File: src/rtl/display_arbiter_if.sv
// Signal bundle between the display arbiter and its three sources and the segment display.
// The arbiter uses the slave modport. The sources and the display side use the master modport.
interface display_arbiter_if;
  logic [3:0] bg_d0;
  logic [3:0] bg_d1;
  logic       cnt_req;
  logic [3:0] cnt_d0;
  logic [3:0] cnt_d1;
  logic       ovl_req;
  logic [3:0] ovl_d0;
  logic [3:0] ovl_d1;
  logic       ovl_blink;
  logic [3:0] D_0;
  logic [3:0] D_1;
  logic       blank;
  logic [1:0] owner;
  logic       ovl_busy;
  logic       ovl_done;

  modport master (
    output bg_d0, bg_d1, cnt_req, cnt_d0, cnt_d1, ovl_req, ovl_d0, ovl_d1, ovl_blink,
    input  D_0, D_1, blank, owner, ovl_busy, ovl_done
  );

  modport slave (
    input  bg_d0, bg_d1, cnt_req, cnt_d0, cnt_d1, ovl_req, ovl_d0, ovl_d1, ovl_blink,
    output D_0, D_1, blank, owner, ovl_busy, ovl_done
  );
endinterface

File: src/rtl/display_arbiter.sv
// Fixed-priority owner of the two-digit display: a timed overlay beats the counter, and the
// counter beats the background. Every output is registered.
module display_arbiter #(
  parameter int unsigned HOLD_CYCLES = 100_000_000,
  parameter int unsigned BLINK_HALF  = 25_000_000
) (
  input logic               clock,
  input logic               reset,
  display_arbiter_if.slave  bus
);

  localparam int unsigned HoldW  = (HOLD_CYCLES > 1) ? $clog2(HOLD_CYCLES) : 1;
  localparam int unsigned BlinkW = (BLINK_HALF > 1) ? $clog2(BLINK_HALF) : 1;

  typedef enum logic [1:0] {StBg, StCnt, StOvl} state_e;

  state_e              state_q, state_d;
  logic [3:0]          d0_q, d0_d, d1_q, d1_d;
  logic [1:0]          owner_q, owner_d;
  logic                blank_q, blank_d;
  logic                busy_q, busy_d;
  logic                done_q, done_d;
  logic                blink_en_q, blink_en_d;
  logic [HoldW-1:0]    hold_q, hold_d;
  logic [BlinkW-1:0]   blink_cnt_q, blink_cnt_d;

  always_comb begin
    state_d     = state_q;
    d0_d        = d0_q;
    d1_d        = d1_q;
    owner_d     = owner_q;
    blank_d     = 1'b0;
    busy_d      = 1'b0;
    done_d      = 1'b0;
    blink_en_d  = blink_en_q;
    hold_d      = hold_q;
    blink_cnt_d = blink_cnt_q;

    // A trigger always wins, even on the expiry edge of a running overlay.
    if (bus.ovl_req) begin
      state_d     = StOvl;
      d0_d        = bus.ovl_d0;
      d1_d        = bus.ovl_d1;
      blink_en_d  = bus.ovl_blink;
      owner_d     = 2'd2;
      busy_d      = 1'b1;
      hold_d      = HoldW'(HOLD_CYCLES - 1);
      blink_cnt_d = '0;
    end else if (state_q == StOvl && hold_q != '0) begin
      busy_d  = 1'b1;
      hold_d  = hold_q - 1'b1;
      blank_d = blank_q;
      if (blink_cnt_q == BlinkW'(BLINK_HALF - 1)) begin
        blink_cnt_d = '0;
        blank_d     = blink_en_q & ~blank_q;
      end else begin
        blink_cnt_d = blink_cnt_q + 1'b1;
      end
    end else begin
      // Plain BG/CNT selection. This also serves as the overlay exit edge.
      done_d = (state_q == StOvl);
      if (bus.cnt_req) begin
        state_d = StCnt;
        d0_d    = bus.cnt_d0;
        d1_d    = bus.cnt_d1;
        owner_d = 2'd1;
      end else begin
        state_d = StBg;
        d0_d    = bus.bg_d0;
        d1_d    = bus.bg_d1;
        owner_d = 2'd0;
      end
    end
  end

  always_ff @(posedge clock) begin
    if (reset) begin
      state_q     <= StBg;
      d0_q        <= '0;
      d1_q        <= '0;
      owner_q     <= '0;
      blank_q     <= 1'b0;
      busy_q      <= 1'b0;
      done_q      <= 1'b0;
      blink_en_q  <= 1'b0;
      hold_q      <= '0;
      blink_cnt_q <= '0;
    end else begin
      state_q     <= state_d;
      d0_q        <= d0_d;
      d1_q        <= d1_d;
      owner_q     <= owner_d;
      blank_q     <= blank_d;
      busy_q      <= busy_d;
      done_q      <= done_d;
      blink_en_q  <= blink_en_d;
      hold_q      <= hold_d;
      blink_cnt_q <= blink_cnt_d;
    end
  end

  assign bus.D_0      = d0_q;
  assign bus.D_1      = d1_q;
  assign bus.blank    = blank_q;
  assign bus.owner    = owner_q;
  assign bus.ovl_busy = busy_q;
  assign bus.ovl_done = done_q;

endmodule

File: src/flat_wrapper.sv
// flat-port wrapper written by rule: the top's interface ports become plain ports
module display_arbiter_flat 
#(
  parameter int unsigned HOLD_CYCLES = 100_000_000,
  parameter int unsigned BLINK_HALF  = 25_000_000
)
  (clock, reset, bus_bg_d0, bus_bg_d1, bus_cnt_req, bus_cnt_d0, bus_cnt_d1, bus_ovl_req, bus_ovl_d0, bus_ovl_d1, bus_ovl_blink, bus_D_0, bus_D_1, bus_blank, bus_owner, bus_ovl_busy, bus_ovl_done);
  display_arbiter_if bus_i ();
  input logic clock;
  input logic reset;
  input wire logic [$bits(bus_i.bg_d0)-1:0] bus_bg_d0;
  input wire logic [$bits(bus_i.bg_d1)-1:0] bus_bg_d1;
  input wire logic [$bits(bus_i.cnt_req)-1:0] bus_cnt_req;
  input wire logic [$bits(bus_i.cnt_d0)-1:0] bus_cnt_d0;
  input wire logic [$bits(bus_i.cnt_d1)-1:0] bus_cnt_d1;
  input wire logic [$bits(bus_i.ovl_req)-1:0] bus_ovl_req;
  input wire logic [$bits(bus_i.ovl_d0)-1:0] bus_ovl_d0;
  input wire logic [$bits(bus_i.ovl_d1)-1:0] bus_ovl_d1;
  input wire logic [$bits(bus_i.ovl_blink)-1:0] bus_ovl_blink;
  output wire logic [$bits(bus_i.D_0)-1:0] bus_D_0;
  output wire logic [$bits(bus_i.D_1)-1:0] bus_D_1;
  output wire logic [$bits(bus_i.blank)-1:0] bus_blank;
  output wire logic [$bits(bus_i.owner)-1:0] bus_owner;
  output wire logic [$bits(bus_i.ovl_busy)-1:0] bus_ovl_busy;
  output wire logic [$bits(bus_i.ovl_done)-1:0] bus_ovl_done;
  assign bus_i.bg_d0 = bus_bg_d0;
  assign bus_i.bg_d1 = bus_bg_d1;
  assign bus_i.cnt_req = bus_cnt_req;
  assign bus_i.cnt_d0 = bus_cnt_d0;
  assign bus_i.cnt_d1 = bus_cnt_d1;
  assign bus_i.ovl_req = bus_ovl_req;
  assign bus_i.ovl_d0 = bus_ovl_d0;
  assign bus_i.ovl_d1 = bus_ovl_d1;
  assign bus_i.ovl_blink = bus_ovl_blink;
  assign bus_D_0 = bus_i.D_0;
  assign bus_D_1 = bus_i.D_1;
  assign bus_blank = bus_i.blank;
  assign bus_owner = bus_i.owner;
  assign bus_ovl_busy = bus_i.ovl_busy;
  assign bus_ovl_done = bus_i.ovl_done;
  display_arbiter #(.HOLD_CYCLES(HOLD_CYCLES), .BLINK_HALF(BLINK_HALF)) u_core (.clock(clock), .reset(reset), .bus(bus_i));
endmodule
File: config.mk
export PLATFORM = ihp-sg13g2
export DESIGN_NAME = display_arbiter_flat
export DESIGN_NICKNAME = d
export VERILOG_FILES = /design/src/rtl/display_arbiter_if.sv /design/src/rtl/display_arbiter.sv /design/src/flat_wrapper.sv
export SDC_FILE = /design/constraint.sdc
export NUM_CORES = 1
export LEC_CHECK = 0
export ABC_AREA = 1
export ABC_CLOCK_PERIOD_IN_PS = 4500
export BUFFER_PORTS_ARGS = -buffer_cell sg13g2_buf_4
export CORE_AREA = 20 20 177 118
export CTS_CLUSTER_SIZE = 8
export DETAILED_ROUTE_END_ITERATION = 10
export DIE_AREA = 0 0 197 138
export GPL_TIMING_DRIVEN = 0
export PLACE_DENSITY_LB_ADDON = 0.15
export REMOVE_ABC_BUFFERS = 1
export SYNTH_ARGS = -nofsm -noshare
export SYNTH_HDL_FRONTEND = slang
export SYNTH_SLANG_ARGS = --single-unit
File: constraint.sdc
create_clock -name clock -period 4.5 [get_ports clock]
set_input_delay 0.9 -clock clock [delete_from_list [all_inputs] [get_ports clock]]
set_output_delay 0.9 -clock clock [all_outputs]
set_load 0.01 [all_outputs]
Word level (Yosys, flattened, before mapping)
Index checks and enable logic that the tools add are counted.
{ "totals": {"word_cells": 39, "ff_bits": 66, "input_bits": 29} }
{ "op_classes": {"add_sub_neg": 2, "bitwise": 3, "n_eq_ne": 3, "reduce_logical": 6, "mux": 14} }
{ "op_table": {"columns": ["cell", "count"], "rows": [
  ["$mux W27", 2],
  ["$reduce_bool A27 Y1", 1],
  ["$sub A27 B1 Y27 const B", 1],
  ["$add A25 B1 Y25 const B", 1],
  ["$eq A25 B25 Y1 const B", 1],
  ["$mux W25", 1],
  ["$mux W4", 6],
  ["$reduce_or A3 Y1", 2],
  ["$mux W2", 2],
  ["$mux W1", 3],
  ["$eq A2 B2 Y1 const B", 1],
  ["$ne A2 B2 Y1 const B", 1],
  ["$not A1 Y1", 2],
  ["$reduce_bool A2 Y1", 1],
  ["$reduce_or A2 Y1", 1],
  ["$and A1 B1 Y1", 1],
  ["$logic_and A1 B1 Y1", 1]
]} }

Depth between registers and ports, before layout
Gate-level depths: netlist of run 1.
{ "logic_depth": {"ltp_word": 4, "ltp_mapped": 14} }

Least setup slack after synthesis of run 1
Ideal clock, no wire load.
{ "synth_timing": {"path_type": "reg2reg", "startpoint": "register u_core.hold_q[0]", "endpoint": "register u_core.hold_q[21]", "path_stages_with_launch": 14, "t_arrival_ns": 1.575, "required_time_ns": 4.374, "setup_ns": 0.126, "setup_slack_ns": 2.799, "path_cell_list": "dfrbpq_1 nor2_2 nand3_1 nor3_2 nand3_1 nor3_2 nand3_1 nor3_2 nand3_1 nand2_2 buf_8 buf_8 nand3_1 a21oi_1"} }
{ "synth_via": {"elab_chain_cells": 3, "word_cells_on_any_way": 6, "classes_between": "add/sub (1); mux (2); reduce/logical (3)"} }
{ "synth_lines": {"columns": ["item", "line", "rtl"], "rows": [
  ["start, declared", "display_arbiter.sv:24", "logic [HoldW-1:0] hold_q, hold_d;"],
  ["start signal, assigned", "display_arbiter.sv:97", "hold_q <= hold_d;"],
  ["$sub A27 B1 Y27 / $reduce_bool A27 Y1 (equally long branches)", "display_arbiter.sv:51, display_arbiter.sv:49", null],
  ["$mux W27 / $logic_and A1 B1 Y1 (equally long branches)", "display_arbiter.sv:49", "end else if (state_q == StOvl && hold_q != '0) begin"],
  ["$mux W27 / $reduce_bool A2 Y1 (equally long branches)", null, null]
]} }
Parallel ways exist; a longest one is shown, timed or not. The select of a mux whose other input is x is not followed.
A chain may end at the register's enable or synchronous reset.

Worst setup path after layout of run 1
{ "layout_timing": {"startpoint": "register u_core.hold_q[0]", "endpoint": "register u_core.hold_q[13]"} }
The elaborated chain is that of the path after synthesis.

==> impl_metrics.csv, run 1 <==
group,metric,value,unit
setup_path,r2r_setup_slack,1810,ps
setup_path,setup.worst_path.class,"flop to flop",
finish,area_growth,25.8,%
finish,layout-drive-gt1-share,10.4,%
worst_hold_path,whs_endpoint,"u_core.blink_cnt_q[9]",
sta,timing.final.max_slew_violations,0,
clock_network,cts-hold-fix-buffers,0,
placed_design,place.detailed.hpwl,11.2,mm
setup_path,critPathLaunchType,"flop",
sta,fin_worst_skew,8.41,ps
setup_path,cp-startpoint,"u_core.hold_q[0]",
synthesis,synth_flop_cell,"dfrbpq_1",
detailed_routing,first_iter_violations,178,
synthesis,syn_area_per_cell,13.4,um2
placed_design,gp_congestion,0.586,
run_status,status,"finished, violations left",
finish,diodes,0,
worst_hold_path,hp-start,"u_core.blink_cnt_q[9]",
clock_network,root_buffer,"buf_8",
synthesis,ys_ff_latch,66,
clock_network,clock_latency,300,ps
floorplanning,num_rows,25,
sta,period_share,59.7,%
synthesis,synth_xor_area_share,2.60,%
run,cap_viol_max_count,0,
setup_path,cp_max_fo,8,
setup_path,regToRegStartpoint,"u_core.hold_q[0]",
sta,layout_setup_ws,1810,ps
sta,grt_setup_unrepaired,"no",
setup_path,crit_arrival,2850,ps
detailed_routing,drc,0,
floorplanning,initial_utilization,49.2,%
global_route,grt_use_total,7.37,%
sta,tightest_slew,476,ps
synthesis,synthSimpleGateAreaFrac,36.4,%
floorplanning,tap_cells,0,
finish,final_common_cell,"nand2_1",
detailed_routing,vias,3777,
finish,final_nets,707,
setup_path,worstPathRequired,4670,ps
worst_hold_path,hp-class,"flop to flop",
global_route,overflow,0,
synthesis,synth_comb_area_leader,"simple AND/OR/NAND/NOR gates",
detailed_routing,drtAntennaViolNets,0,
setup_path,worstSetupEndpointType,"flop",
floorplanning,chipHeight,138,um
synthesis,ys_seq_area_share,44.5,%
synthesis,syn_inst,542,
clock_network,cts_setup_buffers,0,
power,vdd_drop_max,3.08,mV
clock_network,cts_resized,0,
clock_network,cts_buffers,17,
clock_network,clock_path_buffers,2,
setup_path,r2r_cells,16,
global_route,grt_pass1_vias,3857,
synthesis,muxShareOfSynthArea,0,%
detailed_routing,wl_per_cell,20.8,um
clock_network,numClockSinks,66,
global_route,grt_pass1_wl,23.0,mm
sta,slew-limit-headroom,81.0,%
synthesis,synthDistinctLibCells,28,
run_status,violations,"fanout limit",
floorplanning,ios,42,
synthesis,yosysWarnings,1,
floorplanning,placeableCoreArea,14800,um2
clock_network,cts_tree,"built",
power,p_leak,0.405,uW
sta,fanout_violations,1,
sta,setup_tns,0,ps
detailed_routing,via_per_inst,5.47,
clock_network,h-tree-depth,4,
worst_hold_path,min_path_cells,2,
sta,report.final.hold_viol_count,0,
finish,final_cell_mix,"nand2_1, inv_1, dfrbpq_1, tiehi, nor2_1",
detailed_routing,dr.pass1.iters,4,
global_route,grt_max_degree,17,
global_route,antenna_found_initial,0,
clock_network,clkTransAtPathRegs,30,ps
setup_path,reg2reg_to,"u_core.hold_q[13]",
power,power.density,187,nW/um2
floorplanning,die_area,27200,um2
sta,fmax,372,MHz
sta,setup_viol,0,
synthesis,synthesis.area,7270,um2
placed_design,pre_cts_slack,1800,ps
floorplanning,die-width,197,um
sta,period_needed,2690,ps
synthesis,synth_compound_area_share,8.51,%
detailed_routing,wirelength,14.4,mm
placed_design,portBuffers,41,
[per-layer routing]
layer   vias to the layer above  track usage, %  wire length, um
Metal5                        -               0                0
Metal4                        0               0              302
Metal3                       71            13.6             7280
Metal2                     1681            16.1             6780
Metal1                     2025               -                -
[power breakdown]
group	switching [uW]	internal, uW
logic	70.9	50.0
clock network	223	541
registers	9.15	820
total	303	1410
[sequential cells by signal, summed over array words and instances (netlist names), 2 cells and up]
signal and cells:
u_core.state_q 2, u_core.bus.D_0 4, u_core.blink_cnt_q 25, u_core.bus.D_1 4, u_core.hold_q 27
[critical path, cell delays in order (launching register included)]
cell and delay, ps:
dfrbpq_1 190, nor2_2 110, nand3_1 190, nor3_2 120, nand3_1 190, nor3_2 170, nand3_1 120, nor3_2 270
nand3_1 270, nand2_2 60, buf_1 140, buf_1 200, nor2_1 60, buf_1 140, buf_1 180, nand2_1 60
nor2b_1 100
[worst max-delay path by stage]
stage / end / slack, ps / cells after the start
global placement: u_core.hold_q[26] / 1560 / 11
global route: u_core.hold_q[2] / 1450 / 16
CTS: u_core.hold_q[13] / 1770 / 16
detailed placement: u_core.hold_q[13] / 1800 / 16
finish: u_core.hold_q[13] / 1810 / 16
floorplan: u_core.hold_q[18] / 2490 / 13
[cells by family (layout without fill, tap and decap cells)]
logic type / Yosys count / in the layout
flip-flops: 66 / 66
other: 1 / 66
buffers and inverters: 80 / 163
XOR/XNOR: 13 / 13
AO/OA/AOI/OAI: 68 / 68
AND/OR/NAND/NOR: 314 / 314
[metrics by stage]
stage | total power, uW | hold slack [ps] | utilization, % | cell area, um2 | std cells
3_3_place_gp | 942 | 297 | 54.5 | 8060 | 623
5_1_grt | 1770 | 309 | 61.9 | 9150 | 690
4_1_cts | 1730 | 302 | 61.9 | 9150 | 690
6_report | 1710 | 299 | 61.9 | 9150 | 690
3_5_place_dp | 955 | 294 | 56.3 | 8320 | 659
2_1_floorplan | 900 | 275 | - | 7460 | 582
[layout make-up]
type / count / area [um2]
fillers: 793 / 5640
multi-input cells: 395 / 3450
flip-flops and latches: 66 / 3230
repair buffers: 77 / 856
clock buffers: 17 / 749
tie cells: 66 / 479
inverters: 55 / 299
clock inverters: 14 / 76.2
[synth_stat cells (all sizes together), types with 2 or more instances]
library cell,n,share of area (%)
nor3,33,4.7
nor2b,30,3.8
a21oi,42,5.2
nor2,58,5.9
nand4,8,1.2
nor4,4,0.60
nand2b,12,1.6
and2,4,0.50
nand3b,2,0.35
o21ai,25,3.1
nand2,113,11
dfrbpq,66,44
buf,25,3.8
nand3,49,6.1
xnor2,12,2.4
inv,55,4.1
Power figures use the tool's default switching activity.
==> run 2: changes to the inputs <==
--- a/config.mk
+++ b/config.mk
@@ -6,7 +6,7 @@
 export NUM_CORES = 1
 export LEC_CHECK = 0
 export ABC_AREA = 1
-export ABC_CLOCK_PERIOD_IN_PS = 4500
+export ABC_CLOCK_PERIOD_IN_PS = 2350
 export BUFFER_PORTS_ARGS = -buffer_cell sg13g2_buf_4
 export CORE_AREA = 20 20 177 118
 export CTS_CLUSTER_SIZE = 8
==> constraint.sdc (replaced) <==
create_clock -name clock -period 2.35 [get_ports clock]
set_input_delay 0.47 -clock clock [delete_from_list [all_inputs] [get_ports clock]]
set_output_delay 0.47 -clock clock [all_outputs]
set_load 0.01 [all_outputs]
==> run 2 against run 1 <==
Net effect: the run still ends with fanout limit unresolved; sequential cell count is the same; clock power rose by 92%; global-route usage rose by 0.075 points; worst hold slack gained 0.70 ps; combinational power rose by 98%; sequential share of layout area shrank 0.46 points; utilization increased by 0.82 points; largest power group unchanged.
==> impl_metrics.csv, run 2 (synthesized netlist as in run 1, its figures left out) <==
group,metric,value,unit
detailed_routing,top_layer,"Metal4",
detailed_routing,vias,3858,
run_status,status,"finished, violations left",
global_route,antenna_found_initial,0,
clock_network,cts_buffers,17,
power,power.density,355,nW/um2
sta,period_needed,2120,ps
clock_network,h-tree-depth,4,
setup_path,critical_path_buf_inv_count,3,
setup_path,path_cells,"nor2_2 > nand3_1 > nor3_2 > nand3_1 > nor3_2 > nand3_1 > nor3_2 > nand3_1 > nand2_2 > buf_1 > buf_4 > nor2_1 > buf_4 > nand2_1 > nor2b_1",
setup_path,worstSetupEndpointType,"flop",
clock_network,clock_path_buffers,2,
finish,final_cell_mix,"nand2_1, inv_1, dfrbpq_1, tiehi, nor2_1",
power,vdd_drop_max,5.96,mV
setup_path,r2r_setup_slack,230,ps
floorplanning,num_rows,25,
placed_design,portBuffers,41,
placed_design,gp_congestion,0.586,
run_status,violations,"fanout limit",
sta,fin_worst_skew,8.06,ps
finish,diodes,0,
setup_path,cp_max_fo,8,
placed_design,dp.cells,659,
detailed_routing,dr.pass1.iters,4,
finish,top_regs,"u_core.hold_q: 27 flops, u_core.blink_cnt_q: 25 flops",
floorplanning,initial_utilization,49.2,%
detailed_routing,wl_metal3,7.38,mm
sta,setup_viol,0,
finish,final_nets,720,
detailed_routing,drtAntennaViolNets,0,
setup_path,reg2reg_to,"u_core.hold_q[13]",
finish,largest_register_ffs,27,
sta,setup_tns,0,ps
global_route,grt_pass1_wl,23.2,mm
worst_hold_path,hp-class,"flop to flop",
floorplanning,die-width,197,um
detailed_routing,drc,0,
setup_path,r2r_cells,15,
clock_network,numClockSinks,66,
finish,area_growth,27.5,%
floorplanning,ios,42,
sta,report.final.hold_viol_count,0,
setup_path,setup.worst_path.class,"flop to flop",
finish,postLayoutCoreUtil,62.7,%
detailed_routing,first_iter_violations,231,
finish,instances_no_fill,703,
finish,final_common_cell,"nand2_1",
sta,slew-limit-headroom,80.6,%
worst_hold_path,min_path_cells,2,
setup_path,crit_arrival,2290,ps
detailed_routing,wl_metal4,343,um
global_route,grt_pass1_vias,3870,
setup_path,cp-startpoint,"u_core.hold_q[0]",
floorplanning,tap_cells,0,
global_route,grt_max_degree,17,
sta,fmax,471,MHz
floorplanning,chipHeight,138,um
floorplanning,placeableCoreArea,14800,um2
finish,top_register,"u_core.hold_q",
finish,layout-drive-gt1-share,11.5,%
detailed_routing,wl_per_cell,20.7,um
setup_path,worstPathRequired,2520,ps
setup_path,crit_slowest_cell,"dfrbpq_1",
setup_path,regToRegStartpoint,"u_core.hold_q[0]",
sta,period_share,90.4,%
worst_hold_path,whs_endpoint,"u_core.blink_cnt_q[9]",
sta,fanout_violations,1,
clock_network,clock_latency,300,ps
detailed_routing,wirelength,14.5,mm
global_route,grt_use_total,7.44,%
clock_network,clkTransAtPathRegs,30,ps
placed_design,place.detailed.hpwl,11.2,mm
sta,timing.final.max_slew_violations,0,
detailed_routing,metal2Wirelength,6.81,mm
setup_path,critPathLaunchType,"flop",
detailed_routing,via_per_inst,5.49,
setup_path,crit_family,"simple AND/OR/NAND/NOR gates",
sta,tightest_slew,486,ps
run,cap_viol_max_count,0,
power,p_leak,0.399,uW
worst_hold_path,hp-start,"u_core.blink_cnt_q[9]",
global_route,overflow,0,
floorplanning,die_area,27200,um2
clock_network,cts_tree,"built",
setup_path,crit_top_cell,"nand3_1",
clock_network,root_buffer,"buf_8",
power,finalPower,3290,uW
setup_path,cpPeakStageDelay,190,ps
run 2: changes by cell type in the layout (fill, tap and decap cells not counted), sizes merged:
cell / change
buf: +13
run 2: worst reg2reg max path: cells and delay by family, from the launching register on:
kind          cells  stage delay (ps)
buf+inv           3              430
simple gates     12             1370
flops             1              190
run 2: cell type report:
type	instances	area (um2)
Clock buffer	17	749
Clock inverter	14	76.2
Fill cell	784	5520
Inverter	55	299
Multi-Input combinational cell	395	3450
Sequential cell	66	3230
Tie cell	66	479
Timing Repair Buffer	90	978
run 2: stage by stage:
step	setup WS, ps	area (um2)	hold WS, ps
CTS	6.92	9180	302
detailed placement	-348	8320	294
finish	226	9270	300
global placement	-587	8060	297
floorplan	339	7460	275
global route	-7.29	9270	309
run 2: routing by layer:
layer	vias to the layer above	global-route usage (%)
Metal1	2050	-
Metal2	1722	16.4
Metal3	86	13.6
Metal4	0	0
Metal5	-	0
run 2: repair_timing:
action / in CTS / in global routing
pin swaps: 5 / 9
setup buffers: 5 / 9
hold buffers: 0 / 0
gates resized for setup: 1 / 9
endpoints found under the setup margin: 46 / 36
run 2: where the power goes:
part	internal, uW	switching [uW]
Combinational	102	138
Clock	1040	431
Sequential	1570	17.6
Total	2710	586
run 2: worst max path at each step:
stage | to | slack [ps] | depth (start not counted)
final | u_core.hold_q[13] | 230 | 15
after global routing | u_core.hold_q[2] | -7 | 15
after CTS | u_core.hold_q[13] | 7 | 16
after detailed placement | u_core.hold_q[13] | -350 | 16
after global placement | u_core.hold_q[26] | -590 | 11
after floorplan | u_core.hold_q[18] | 340 | 13
